===== src/rtl/up_pkg.sv =====
`default_nettype none
// ============================================================================
// Module   : up_pkg
// Purpose  : Opcode constants and FSM state encodings shared by up_core_v2.
// Revision : 1.0
// ============================================================================
package up_pkg;

    localparam logic [7:0] c_OP_NOP  = 8'h00;
    localparam logic [7:0] c_OP_LDI  = 8'h01;
    localparam logic [7:0] c_OP_LD   = 8'h02;
    localparam logic [7:0] c_OP_ST   = 8'h03;
    localparam logic [7:0] c_OP_ADD  = 8'h04;
    localparam logic [7:0] c_OP_SUB  = 8'h05;
    localparam logic [7:0] c_OP_AND  = 8'h06;
    localparam logic [7:0] c_OP_OR   = 8'h07;
    localparam logic [7:0] c_OP_XOR  = 8'h08;
    localparam logic [7:0] c_OP_JMP  = 8'h09;
    localparam logic [7:0] c_OP_JZ   = 8'h0A;
    localparam logic [7:0] c_OP_JC   = 8'h0B;
    localparam logic [7:0] c_OP_CALL = 8'h0C;
    localparam logic [7:0] c_OP_RET  = 8'h0D;
    localparam logic [7:0] c_OP_RETI = 8'h0E;
    localparam logic [7:0] c_OP_HALT = 8'h0F;
    localparam logic [7:0] c_OP_EI   = 8'h10;
    localparam logic [7:0] c_OP_DI   = 8'h11;

    typedef enum logic [1:0] {
        ST_FETCH = 2'd0,
        ST_EXEC  = 2'd1,
        ST_HALT  = 2'd2
    } state_t;

endpackage
`default_nettype wire


===== src/rtl/up_ret_stack.sv =====
`default_nettype none
// ============================================================================
// Module   : up_ret_stack
// Purpose  : LIFO return-address stack; push+pop together replaces the top.
// Revision : 1.0
// ============================================================================
module up_ret_stack #(
    parameter int DEPTH = 8,
    parameter int DW    = 8
) (
    input  logic          clk,
    input  logic          rst,
    input  logic          i_push,
    input  logic          i_pop,
    input  logic [DW-1:0] i_data,
    output logic [DW-1:0] o_top,
    output logic          o_full,
    output logic          o_empty
);

    localparam int c_CW = $clog2(DEPTH + 1);
    localparam int c_AW = (DEPTH > 1) ? $clog2(DEPTH) : 1;

    logic [c_CW-1:0] r_count;
    logic [DW-1:0]   r_mem [DEPTH];
    logic [c_AW-1:0] w_top_idx;
    logic [c_AW-1:0] w_wr_idx;
    logic            w_replace;
    logic            w_do_push;

    assign o_full    = (r_count == c_CW'(DEPTH));
    assign o_empty   = (r_count == '0);
    assign w_top_idx = r_count[c_AW-1:0] - c_AW'(1);
    assign w_replace = i_push && i_pop && !o_empty;
    assign w_do_push = i_push && (w_replace || !o_full);
    assign w_wr_idx  = w_replace ? w_top_idx : r_count[c_AW-1:0];
    assign o_top     = r_mem[w_top_idx];

    always_ff @(posedge clk) begin
        if (w_do_push) begin
            r_mem[w_wr_idx] <= i_data;
        end
    end

    always_ff @(posedge clk) begin
        if (rst) begin
            r_count <= '0;
        end else if (w_replace) begin
            r_count <= r_count;
        end else if (i_push && !o_full) begin
            r_count <= r_count + c_CW'(1);
        end else if (i_pop && !o_empty) begin
            r_count <= r_count - c_CW'(1);
        end
    end

endmodule
`default_nettype wire


===== src/rtl/up_core_v2.sv =====
`default_nettype none
// ============================================================================
// Module   : up_core_v2
// Purpose  : Accumulator micro-core: 2-cycle fetch/exec, return stack, IRQ.
// Revision : 1.0
// ============================================================================
module up_core_v2
    import up_pkg::*;
#(
    parameter int                 WIDTH       = 16,
    parameter int                 PC_BITS     = 8,
    parameter int                 REG_NUM     = 16,
    parameter int                 STACK_DEPTH = 8,
    parameter logic [PC_BITS-1:0] IRQ_VEC     = 8'hF0
) (
    input  logic                 clk_in,
    input  logic                 rst_in,
    output logic [PC_BITS-1:0]   imem_addr,
    output logic                 imem_req,
    input  logic [8+WIDTH-1:0]   imem_data,
    input  logic                 imem_valid,
    input  logic                 irq,
    output logic [WIDTH-1:0]     acc_out,
    output logic                 zero,
    output logic                 carry,
    output logic                 halted,
    output logic                 stack_err
);

    localparam int c_RW = (REG_NUM > 1) ? $clog2(REG_NUM) : 1;

    state_t               r_state;
    logic [PC_BITS-1:0]   r_pc;
    logic [WIDTH-1:0]     r_acc;
    logic                 r_carry;
    logic                 r_ie;
    logic                 r_err;
    logic [7:0]           r_op;
    logic [WIDTH-1:0]     r_imm;
    logic [WIDTH-1:0]     r_regs [REG_NUM];

    logic [c_RW-1:0]      w_reg_idx;
    logic [WIDTH-1:0]     w_reg_val;
    logic [PC_BITS-1:0]   w_pc_inc;
    logic [PC_BITS-1:0]   w_target;
    logic [WIDTH:0]       w_sum;
    logic [WIDTH:0]       w_diff;
    logic [PC_BITS-1:0]   w_stack_top;
    logic                 w_full;
    logic                 w_empty;

    logic [PC_BITS-1:0]   w_next_pc;
    logic [WIDTH-1:0]     w_acc_nxt;
    logic                 w_carry_nxt;
    logic                 w_ie_nxt;
    logic                 w_err_set;
    logic                 w_push;
    logic                 w_pop;
    logic [PC_BITS-1:0]   w_push_data;
    logic                 w_halt;
    logic                 w_wake;

    assign w_reg_idx = r_imm[c_RW-1:0];
    assign w_reg_val = r_regs[w_reg_idx];
    assign w_pc_inc  = r_pc + PC_BITS'(1);
    assign w_target  = r_imm[PC_BITS-1:0];
    assign w_sum     = {1'b0, r_acc} + {1'b0, w_reg_val};
    assign w_diff    = {1'b0, r_acc} - {1'b0, w_reg_val};

    up_ret_stack #(
        .DEPTH (STACK_DEPTH),
        .DW    (PC_BITS)
    ) u_ret_stack (
        .clk     (clk_in),
        .rst     (rst_in),
        .i_push  (w_push),
        .i_pop   (w_pop),
        .i_data  (w_push_data),
        .o_top   (w_stack_top),
        .o_full  (w_full),
        .o_empty (w_empty)
    );

    always_comb begin
        w_next_pc   = w_pc_inc;
        w_acc_nxt   = r_acc;
        w_carry_nxt = r_carry;
        w_ie_nxt    = r_ie;
        w_err_set   = 1'b0;
        w_push      = 1'b0;
        w_pop       = 1'b0;
        w_push_data = w_pc_inc;
        w_halt      = 1'b0;
        w_wake      = 1'b0;
        if (r_state == ST_EXEC) begin
            case (r_op)
                c_OP_LDI:  w_acc_nxt = r_imm;
                c_OP_LD:   w_acc_nxt = w_reg_val;
                c_OP_ADD:  {w_carry_nxt, w_acc_nxt} = w_sum;
                c_OP_SUB:  {w_carry_nxt, w_acc_nxt} = w_diff;
                c_OP_AND:  w_acc_nxt = r_acc & w_reg_val;
                c_OP_OR:   w_acc_nxt = r_acc | w_reg_val;
                c_OP_XOR:  w_acc_nxt = r_acc ^ w_reg_val;
                c_OP_JMP:  w_next_pc = w_target;
                c_OP_JZ:   if (r_acc == '0) w_next_pc = w_target;
                c_OP_JC:   if (r_carry) w_next_pc = w_target;
                c_OP_CALL: begin
                    if (w_full) begin
                        w_err_set = 1'b1;
                    end else begin
                        w_push    = 1'b1;
                        w_next_pc = w_target;
                    end
                end
                c_OP_RET, c_OP_RETI: begin
                    if (w_empty) begin
                        w_err_set = 1'b1;
                    end else begin
                        w_pop     = 1'b1;
                        w_next_pc = w_stack_top;
                        if (r_op == c_OP_RETI) w_ie_nxt = 1'b1;
                    end
                end
                c_OP_HALT: w_halt = 1'b1;
                c_OP_EI:   w_ie_nxt = 1'b1;
                c_OP_DI:   w_ie_nxt = 1'b0;
                default:   w_next_pc = w_pc_inc;
            endcase
            // IE sampled before this instruction; a CALL that pushed defers the IRQ one instruction
            if (irq && r_ie && !w_full && !w_push) begin
                w_push      = 1'b1;
                w_push_data = w_next_pc;
                w_next_pc   = IRQ_VEC;
                w_ie_nxt    = 1'b0;
                w_halt      = 1'b0;
            end
        end else if (r_state == ST_HALT) begin
            if (irq && r_ie && !w_full) begin
                w_push      = 1'b1;
                w_push_data = r_pc;
                w_next_pc   = IRQ_VEC;
                w_ie_nxt    = 1'b0;
                w_wake      = 1'b1;
            end
        end
    end

    always_ff @(posedge clk_in) begin
        if (rst_in) begin
            r_state <= ST_FETCH;
            r_pc    <= '0;
            r_acc   <= '0;
            r_carry <= 1'b0;
            r_ie    <= 1'b0;
            r_err   <= 1'b0;
            r_op    <= c_OP_NOP;
            r_imm   <= '0;
        end else begin
            case (r_state)
                ST_FETCH: begin
                    if (imem_valid) begin
                        r_op    <= imem_data[8+WIDTH-1:WIDTH];
                        r_imm   <= imem_data[WIDTH-1:0];
                        r_state <= ST_EXEC;
                    end
                end
                ST_EXEC: begin
                    r_pc    <= w_next_pc;
                    r_acc   <= w_acc_nxt;
                    r_carry <= w_carry_nxt;
                    r_ie    <= w_ie_nxt;
                    if (w_err_set) r_err <= 1'b1;
                    r_state <= w_halt ? ST_HALT : ST_FETCH;
                end
                ST_HALT: begin
                    if (w_wake) begin
                        r_pc    <= w_next_pc;
                        r_ie    <= w_ie_nxt;
                        r_state <= ST_FETCH;
                    end
                end
                default: r_state <= ST_FETCH;
            endcase
        end
    end

    // Register file is deliberately left out of reset
    always_ff @(posedge clk_in) begin
        if (!rst_in && r_state == ST_EXEC && r_op == c_OP_ST) begin
            r_regs[w_reg_idx] <= r_acc;
        end
    end

    assign imem_req  = (r_state == ST_FETCH) && !rst_in;
    assign imem_addr = r_pc;
    assign acc_out   = r_acc;
    assign zero      = (r_acc == '0);
    assign carry     = r_carry;
    assign halted    = (r_state == ST_HALT) && !rst_in;
    assign stack_err = r_err;

endmodule
`default_nettype wire


===== config.mk =====
export PLATFORM = asap7
export DESIGN_NAME = up_core_v2
export DESIGN_NICKNAME = d
export VERILOG_FILES = /design/src/rtl/up_pkg.sv /design/src/rtl/up_ret_stack.sv /design/src/rtl/up_core_v2.sv
export SDC_FILE = /design/constraint.sdc
export NUM_CORES = 1
export LEC_CHECK = 0
export BUFFER_PORTS_ARGS = -buffer_cell BUFx2_ASAP7_75t_R
export CAP_MARGIN = 25
export CORE_AREA = 0.8 0.8 24.7 24.9
export CORNER = TC
export DETAILED_ROUTE_END_ITERATION = 10
export DIE_AREA = 0 0 25.5 25.7
export PLACE_DENSITY = 0.71
export SYNTH_ARGS = -nofsm -noshare
export SYNTH_HDL_FRONTEND = slang
export SYNTH_SLANG_ARGS = --single-unit

===== constraint.sdc =====
# times in ps, capacitances in fF
create_clock -name clk_in -period 670 [get_ports clk_in]
set_input_delay 201 -clock clk_in [delete_from_list [all_inputs] [get_ports clk_in]]
set_output_delay 201 -clock clk_in [all_outputs]
set_load 2 [all_outputs]

# == After elaboration in Yosys (flattened, before gate mapping) ==
# Memories as Yosys holds them, arrays and structs flattened. A register that Yosys moved wholly into a read port is not among the register bits.
# Index checks and enable logic that the tools add are counted.
# word_totals
rom_bits,0
n_memories,2
out_inout_bits,29
inputBits,28
latchBits,0
ramBits,320
reg_bits,57
# op_classes
n_mul,0
bitwise_logic,4
n_shift,0
n_mux,55
magnitude_cmp,0
n_div,0
addsub,6
reduce_logical,32
n_eq_ne,22
# mem_list
name,depth,word_bits,read_ports,rd_ports_with_merged_regs,write_ports,line_no,text
r_regs,16,16,1,1,1,up_core_v2.sv:40,logic [WIDTH-1:0] r_regs [REG_NUM];
u_ret_stack.r_mem,8,8,1,0,1,up_ret_stack.sv:25,logic [DW-1:0] r_mem [DEPTH];
# ops
op,count
one-hot mux 16 bit (7 select lines),1
2-to-1 mux 8 bit,12
== test 8 x 4 -> 1 bit (second input constant),8
one-hot mux 8 bit (5 select lines),1
== test 8 x 3 -> 1 bit (second input constant),4
2-to-1 mux 1 bit,27
adder 16 x 16 -> 17 bit,1
subtractor 16 x 16 -> 17 bit,1
bitwise AND 16 bit,1
== test 8 x 2 -> 1 bit (second input constant),2
== test 8 x 5 -> 1 bit (second input constant),2
zero test 16 bit,1
2-to-1 mux 4 bit,4
bitwise OR 16 bit,1
one-hot mux 8 bit (2 select lines),1
XOR 16 bit,1
AND reduction 2 bit,7
logical AND 1 bit,12
adder 8 x 1 -> 8 bit (second input constant),1
== test 8 x 1 -> 1 bit (second input constant),1
nonzero test 7 bit,1
2-to-1 mux 2 bit,3
one-hot mux 1 bit (2 select lines),3
one-hot mux 2 bit (3 select lines),1
other kinds (16),22

# == Logic depth before layout (Yosys ltp) ==
# Gate-level depths: netlist (run 1).
# depth
depth_word,14
ltp_mapped,15

# == Modules after synthesis ==
# From an unflattened synthesis (run 1), not the netlist that was laid out.
# hier_totals
hier_cells,2488
hier_area_um2,316.634
# modules_own_cells
module,seq_area_each_um2,area_each_um2,instances,cells_each
up_core_v2,91.271,259.888,1,2051
up_ret_stack,19.829,56.745,1,437

# == Least setup slack after synthesis (run 1) ==
# OpenSTA, ideal clock, no wires.
# synth_path
kind,input to register
from,in irq
to,mem u_ret_stack.r_mem[4][5]
setup_slack_ps,149.8
required_ps,651.0
path_buffers,2
arrival_time_ps,501.2
path_stages,10
path_cell_list,OA211x2 > OR2x2 > AND3x1 > XNOR2x2 > OR2x2 > OR3x1 > BUFx2 > BUFx2 > NAND2x1 > OA21x2
# synth_via
elab_chain_len,11
# synth_lines
item,line_no,text
from (decl),up_core_v2.sv:22,"input logic irq,"
logical AND 1 bit * (2 in a row),"up_core_v2.sv:130, up_core_v2.sv:138",
2-to-1 mux 1 bit / logical AND 1 bit (equally long branches),"up_core_v2.sv:138, up_core_v2.sv:130",
2-to-1 mux 1 bit (on tied branches),"up_core_v2.sv:137, up_core_v2.sv:130",
2-to-1 mux 1 bit,up_core_v2.sv:95,if (r_state == ST_EXEC) begin
logical AND 1 bit (2 in a row),up_ret_stack.sv:34,assign w_replace = i_push && i_pop && !o_empty;
logical OR 1 bit,up_ret_stack.sv:35,assign w_do_push = i_push && (w_replace || !o_full);
logical AND 1 bit,up_ret_stack.sv:35,
2-to-1 mux 1 bit,up_ret_stack.sv:40,if (w_do_push) begin
2-to-1 mux 1 bit (not written as such),up_ret_stack.sv:41,r_mem[w_wr_idx] <= i_data;
to (decl),up_ret_stack.sv:25,
# Mark *: on every way between the ends. The rest lies on a longest branch, timed or not.

==> results of run 1 <==
-- cells in the mapped netlist (36+ instances only) --
library cell	number
OA21x2	358
INVx1	148
BUFx2	191
OA211x2	125
NAND2x1	424
AO21x1	160
NOR2x1	42
OR3x1	95
OR2x2	52
OAI21x1	36
AND2x2	140
DFFHQNx1	381
AND3x1	47
-- sequential cells by signal, summed over array words and instances (netlist names), named ones only --
name,cells
carry,1
stack_err,1
imem_addr,8
u_ret_stack.r_count,4
r_regs,256
r_imm,16
acc_out,16
r_state,2
r_ie,1
r_op,8
u_ret_stack.r_mem,64
-- worst max-delay path, stage by stage (launching register included) --
cell	delay (ps)
DFFHQNx3	77
BUFx6f	52
AND2x2	48
AO21x1	22
AO22x1	26
OR4x1	47
NAND2x1	49
XNOR2x2	64
OR4x1	47
AND2x2	26
OA211x2	32
AO21x1	26
OA31x2	24
-- worst max-delay path by stage --
stage | endpoint | slack [ps] | depth (start not counted)
2_1_floorplan | u_ret_stack.r_mem[4][5]$_DFFE_PP_ | 150 | 10
3_3_place_gp | acc_out[14]$_SDFFE_PP0P_ | 108 | 14
3_5_place_dp | acc_out[14]$_SDFFE_PP0P_ | 100 | 14
4_1_cts | acc_out[14]$_SDFFE_PP0P_ | 95 | 14
5_1_grt | acc_out[14]$_SDFFE_PP0P_ | 69 | 14
6_report | acc_out[15]$_SDFFE_PP0P_ | 83 | 12
-- where the power goes --
part	total, mW	switching (mW)	internal [mW]	leakage, nW
Sequential	0.719	0.0277	0.691	85.6
Combinational	0.330	0.175	0.155	190
Clock	0.587	0.251	0.337	17.0
-- stage by stage --
step	setup WS (ps)	power, mW	utilization	cell area (um2)	instances
2_1_floorplan	150	1.03	-	310	2483
3_3_place_gp	108	1.06	0.536	307	2546
3_5_place_dp	100	1.07	0.536	307	2546
4_1_cts	95.1	1.64	0.555	318	2584
5_1_grt	69.3	1.67	0.555	318	2584
6_report	82.6	1.64	0.555	318	2584
-- final cells by class --
class,count,share of cell area
clock buffers,33,0.0324
inverters,151,0.0209
multi-input cells,1743,0.554
flip-flops and latches,381,0.349
clock inverters,5,0.00298
repair buffers,93,0.0239
well taps,178,0.0163
-- metal layers --
metal	vias to the layer above	GRT usage
M5	4	0.0127
M3	1393	0.242
M1	8368	-
M6	0	0
M4	101	0.0240
M2	12400	0.323
M7	-	0
-- cell families after synthesis --
kind of cell    synth area share
compound gates             0.299
simple gates               0.248
fa+ha+maj                0.00917
flops                      0.359
buf+inv                   0.0718
xor+xnor                  0.0135
==> results_dict.tcl, run 1 <==
set metrics [dict create \
    maxCapViolCount 0 \
    tightest_slew_ps 218 \
    wl_m4_um 800 \
    viasPerCell 8.63 \
    dieHeight_um 25.7 \
    drcViolationCount 0 \
    skew_ps 11.7 \
    holdPathStages 2 \
    top_layer_used "M6" \
    max_freq_mhz 1700 \
    hold_class "flip-flop to flip-flop" \
    cts_hold_buf 0 \
    startpoint_type "flip-flop" \
    insertion_delay_ps 98 \
    routed_wl_um 6980 \
    vias 22300 \
    grt_pass1_vias 19100 \
    firstDrtPassIters 4 \
    diodes 0 \
    synth_top_area_share 0.359 \
    regArea_um2 111 \
    timing.hold.ws_ps 64.8 \
    cts.htree.levels 1 \
    dieArea_um2 655 \
    layout-drive-gt1-share 0.369 \
    r2r-end "acc_out[15]$_SDFFE_PP0P_" \
    coreArea_um2 574 \
    grt_max_degree 105 \
    start_util 0.540 \
    dr_wl_m3_um 3260 \
    synthArstFlopShare 0 \
    n_fill_cell 2897 \
    layout_common_cells "NAND2x1 (424), DFFHQNx1 (379), OA21x2 (358)" \
    final_common_cell "NAND2x1" \
    final_antenna_net_count 0 \
    dieWidth_um 25.5 \
    grt_overflow 0 \
    hp-start "u_ret_stack.r_mem[1][1]$_DFFE_PP_" \
    tns_ps 0 \
    syn_avg_cell_area_um2 0.125 \
    area_delta_synth_final_pct 2.75 \
    status "complete, no violations" \
    crit_required_ps 754 \
    multiInputGateArea_um2 177 \
    cts_setup_buffers 0 \
    yosys_warnings 1 \
    power_density_nw_per_um2 5140 \
    cp.arrival_ps 672 \
    track_usage 0.124 \
    io_buffers 56 \
    worstRegToRegCells 12 \
    synthDistinctLibCells 46 \
    syn-num-nets 2514 \
    grt_setup_unrepaired "no" \
    crit_path_end_kind "flip-flop" \
    period_minus_slack_ps 587 \
    relSlewSlack 0.318 \
    wl_per_cell_um 2.70 \
    cts_tree "done" \
    ctsResizeCount 0 \
    cts_num_sinks 381 \
    syn_inst 2483 \
    hold_violations 0 \
    netlist_area_um2 310 \
    ys_ff_latch 381 \
    synth.area.top_cells "DFFHQNx1 (36%), NAND2x1 (12%), OA21x2 (12%)" \
    wl_m2_um 2820 \
    yosys.area.top_type "DFFHQNx1" \
    crit_type "flip-flop to flip-flop" \
    cts_buffer_depth 3 \
    ff2ff_setup_slack_ps 83 \
    clock-root-buffer "BUFx8" \
    grt_pass1_wl_um 10500 \
    yosys_most_used_dff "DFFHQNx1" \
    p_leak_nw 293 \
    clk_pin_slew_ps 18 \
    min_to "u_ret_stack.r_mem[1][1]$_DFFE_PP_" \
    numCtsBuffers 22 \
    globalplace.congestion 0.603 \
    yosysSeqAreaShare 0.359 \
    rows 89 \
    fin_nets 2423 \
    vdd_drop_max_v 0.00247 \
    hpwl_um 4700 \
    cp_max_fo 104 \
    drt_iter0_drc 587 \
    setup_viol 0 \
    drv_slew 0 \
    min_period_over_period 0.877 \
    io_pins 57 \
]
Power figures use the tool's default switching activity.
==> inputs of run 2 (changes only) <==
BUFFER_PORTS_ARGS = -buffer_cell BUFx4_ASAP7_75t_R   (was -buffer_cell BUFx2_ASAP7_75t_R)
CORE_AREA = 0.8 0.8 24.9 25.1   (was 0.8 0.8 24.7 24.9)
DIE_AREA = 0 0 25.7 25.9   (was 0 0 25.5 25.7)
SYNTH_HIERARCHICAL = 1   (was not set)
SYNTH_MINIMUM_KEEP_SIZE = 0   (was not set)
==> run 2 against run 1 <==
Sequential share of layout area is 0.70 points lower. Clock power is 12% lower. Worst hold slack gained 0.19 ps. Critical path depth rose by 3. Largest power group unchanged.
==> results_dict.tcl, run 2 <==
set metrics [dict create \
    status "complete, no violations" \
    numCtsBuffers 22 \
    final_util 0.561 \
    ys_ff_latch 381 \
    yosysMostFrequentCell "DFFHQNx1" \
    synthArstFlopShare 0 \
    post-place-ws_ps 10.8 \
    switchingPower_mw 0.429 \
    grt_max_degree 74 \
    start_util 0.547 \
    cp_max_fo 75 \
    cts_tree "done" \
    synth.area.top_cells "DFFHQNx1 (35%), OA21x2 (12%), NAND2x1 (10%)" \
    tightest_slew_ps 194 \
    layout_common_cells "DFFHQNx1 (379), NAND2x1 (373), OA21x2 (361)" \
    crit_required_ps 757 \
    grt_pass1_wl_um 10600 \
    cts_buffer_depth 3 \
    p_comb_frac 0.203 \
    yosys.area.top_type "DFFHQNx1" \
    final_common_cell "DFFHQNx1" \
    syn-num-nets 2519 \
    diodes 0 \
    netlist_top_cells_count "DFFHQNx1 (381), NAND2x1 (373), OA21x2 (361)" \
    regArea_um2 111 \
    skew_ps 13.0 \
    fin_nets 2444 \
    track_usage 0.122 \
    pwr-share-clk 0.335 \
    min_period_over_period 0.978 \
    maxCapViolCount 0 \
    grt_pass1_vias 19200 \
    netlist_area_um2 317 \
    vias 22200 \
    dp_cells 2560 \
    tns_ps 0 \
    postLayoutSetupSlackWorst_ps 14.8 \
    routed_wl_um 7000 \
    rows 89 \
    power_switching_share 0.278 \
    globalplace.congestion 0.588 \
    coreArea_um2 579 \
    setup_viol 0 \
    clk_pin_slew_ps 20 \
    crit_type "flip-flop to flip-flop" \
    dieHeight_um 25.9 \
    grt_overflow 0 \
    final_antenna_net_count 0 \
    syn_inst 2488 \
    syn_avg_cell_area_um2 0.127 \
    synthDistinctLibCells 54 \
    cts.htree.levels 1 \
    hold_violations 0 \
    clock-root-buffer "BUFx8" \
    startpoint_type "flip-flop" \
    n_fill_cell 2892 \
    power_mw 1.54 \
    dieArea_um2 666 \
    cp.arrival_ps 742 \
    drt_iter0_drc 523 \
    power_density_nw_per_um2 4750 \
    p_int_mw 1.11 \
    grt_setup_unrepaired "no" \
    multiInputGateArea_um2 181 \
    p_seq_frac 0.462 \
    area_delta_synth_final_pct 2.61 \
    drcViolationCount 0 \
    drv_slew 0 \
    insertion_delay_ps 98 \
    yosys_most_used_dff "DFFHQNx1" \
    io_pins 57 \
    relSlewSlack 0.394 \
    hpwl_um 4850 \
    io_buffers 56 \
    crit_path_end_kind "flip-flop" \
    dieWidth_um 25.7 \
    synth_top_area_share 0.351 \
    largestRegisters "r_regs (256), u_ret_stack/r_mem (64)" \
    largest_reg_flops 256 \
    vdd_drop_max_v 0.00289 \
    p_leak_nw 300 \
    yosysSeqAreaShare 0.351 \
    layout-drive-gt1-share 0.378 \
    max_freq_mhz 1530 \
    period_minus_slack_ps 655 \
    yosys_warnings 33 \
    hold_class "flip-flop to flip-flop" \
    wl_per_cell_um 2.68 \
    top_register "r_regs" \
    cts_num_sinks 381 \
    viasPerCell 8.53 \
    layout.cells.non_filler 2607 \
    firstDrtPassIters 4 \
]
[run 2: cell types whose count changed after synthesis, sizes merged, moves of 7 or more]
cell   before  now
NAND2     424  374
AO21      161  194
OA211     125   94
AO211       1   25
OR3        95   71
AND3       47   68
OAI21      36   20
BUF       208  218
AO33       10    1
AOI21      20   29
AOI22      22   31
AND2      140  148
NAND3       5   12
[run 2: through the flow]
| step | instance area (um2) | hold WS (ps) |
|---|---|---|
| final | 325 | 65.0 |
| after global routing | 325 | 66.2 |
| after CTS | 324 | 64.7 |
| after detailed placement | 315 | 64.2 |
| after global placement | 315 | 64.3 |
| after floorplan | 317 | 63.0 |
[run 2: worst max-delay path: stages, from the launching register on]
cell,delay (ps)
DFFHQNx3,87
BUFx3,35
BUFx3,21
BUFx6f,27
AND2x2,45
AO21x1,22
AO22x1,40
OA211x2,41
OR4x1,62
AND2x2,38
AND5x1,23
OR4x2,50
MAJx2,32
AO21x1,27
AO32x1,34
OA21x2,24
[run 2: per-layer routing]
metal	track usage	routed length [um]
M7	0	0
M6	0	3
M5	0.0142	96
M4	0.0206	736
M2	0.315	2850
M3	0.244	3310
[run 2: cell families (layout without fill, tap and decap cells)]
group                    after synthesis  count (layout)  synth area share
AND/OR/NAND/NOR                      830             830             0.239
AO/OA/AOI/OAI                        865             865             0.309
buffers and inverters                365             306            0.0779
adder cells (fa/ha/maj)               19              19           0.00856
flip-flops                           381             381             0.351
XOR/XNOR                              28              28            0.0144
[run 2: layout make-up]
type,instances,share of cell area
inverter,147,0.0201
tap,178,0.0160
multi-input combinational,1742,0.557
timing repair buffer,119,0.0360
clock buffer,34,0.0268
clock inverter,6,0.00224
sequential,381,0.342
[run 2: worst paths after layout]
check	startpoint	endpoint	slack, ps	cells past startpoint
max reg2reg	flip-flop	acc_out[13]$_SDFFE_PP0P_	15	15
min	r_regs[2][11]$_DFFE_PP_	r_regs[2][11]$_DFFE_PP_	65	2
max	flip-flop	acc_out[13]$_SDFFE_PP0P_	15	15
min reg2reg	r_regs[2][11]$_DFFE_PP_	r_regs[2][11]$_DFFE_PP_	65	2
[run 2: timing repair]
action | 4_1_cts | 5_1_grt
endpoints found under the hold margin | 0 | 0
resized for setup | 0 | 1
hold buffers | 0 | 0
setup endpoints to repair | 0 | 3
setup buffers | 0 | 8
[run 2: power by group through the flow]
| stage | Combinational (mW) | Clock (mW) | Sequential [mW] |
|---|---|---|---|
| after floorplan | 0.280 | 0 | 0.725 |
| after global placement | 0.306 | 0 | 0.733 |
| after detailed placement | 0.308 | 0 | 0.733 |
| after CTS | 0.309 | 0.520 | 0.714 |
| after global routing | 0.325 | 0.537 | 0.713 |
| final | 0.313 | 0.517 | 0.712 |
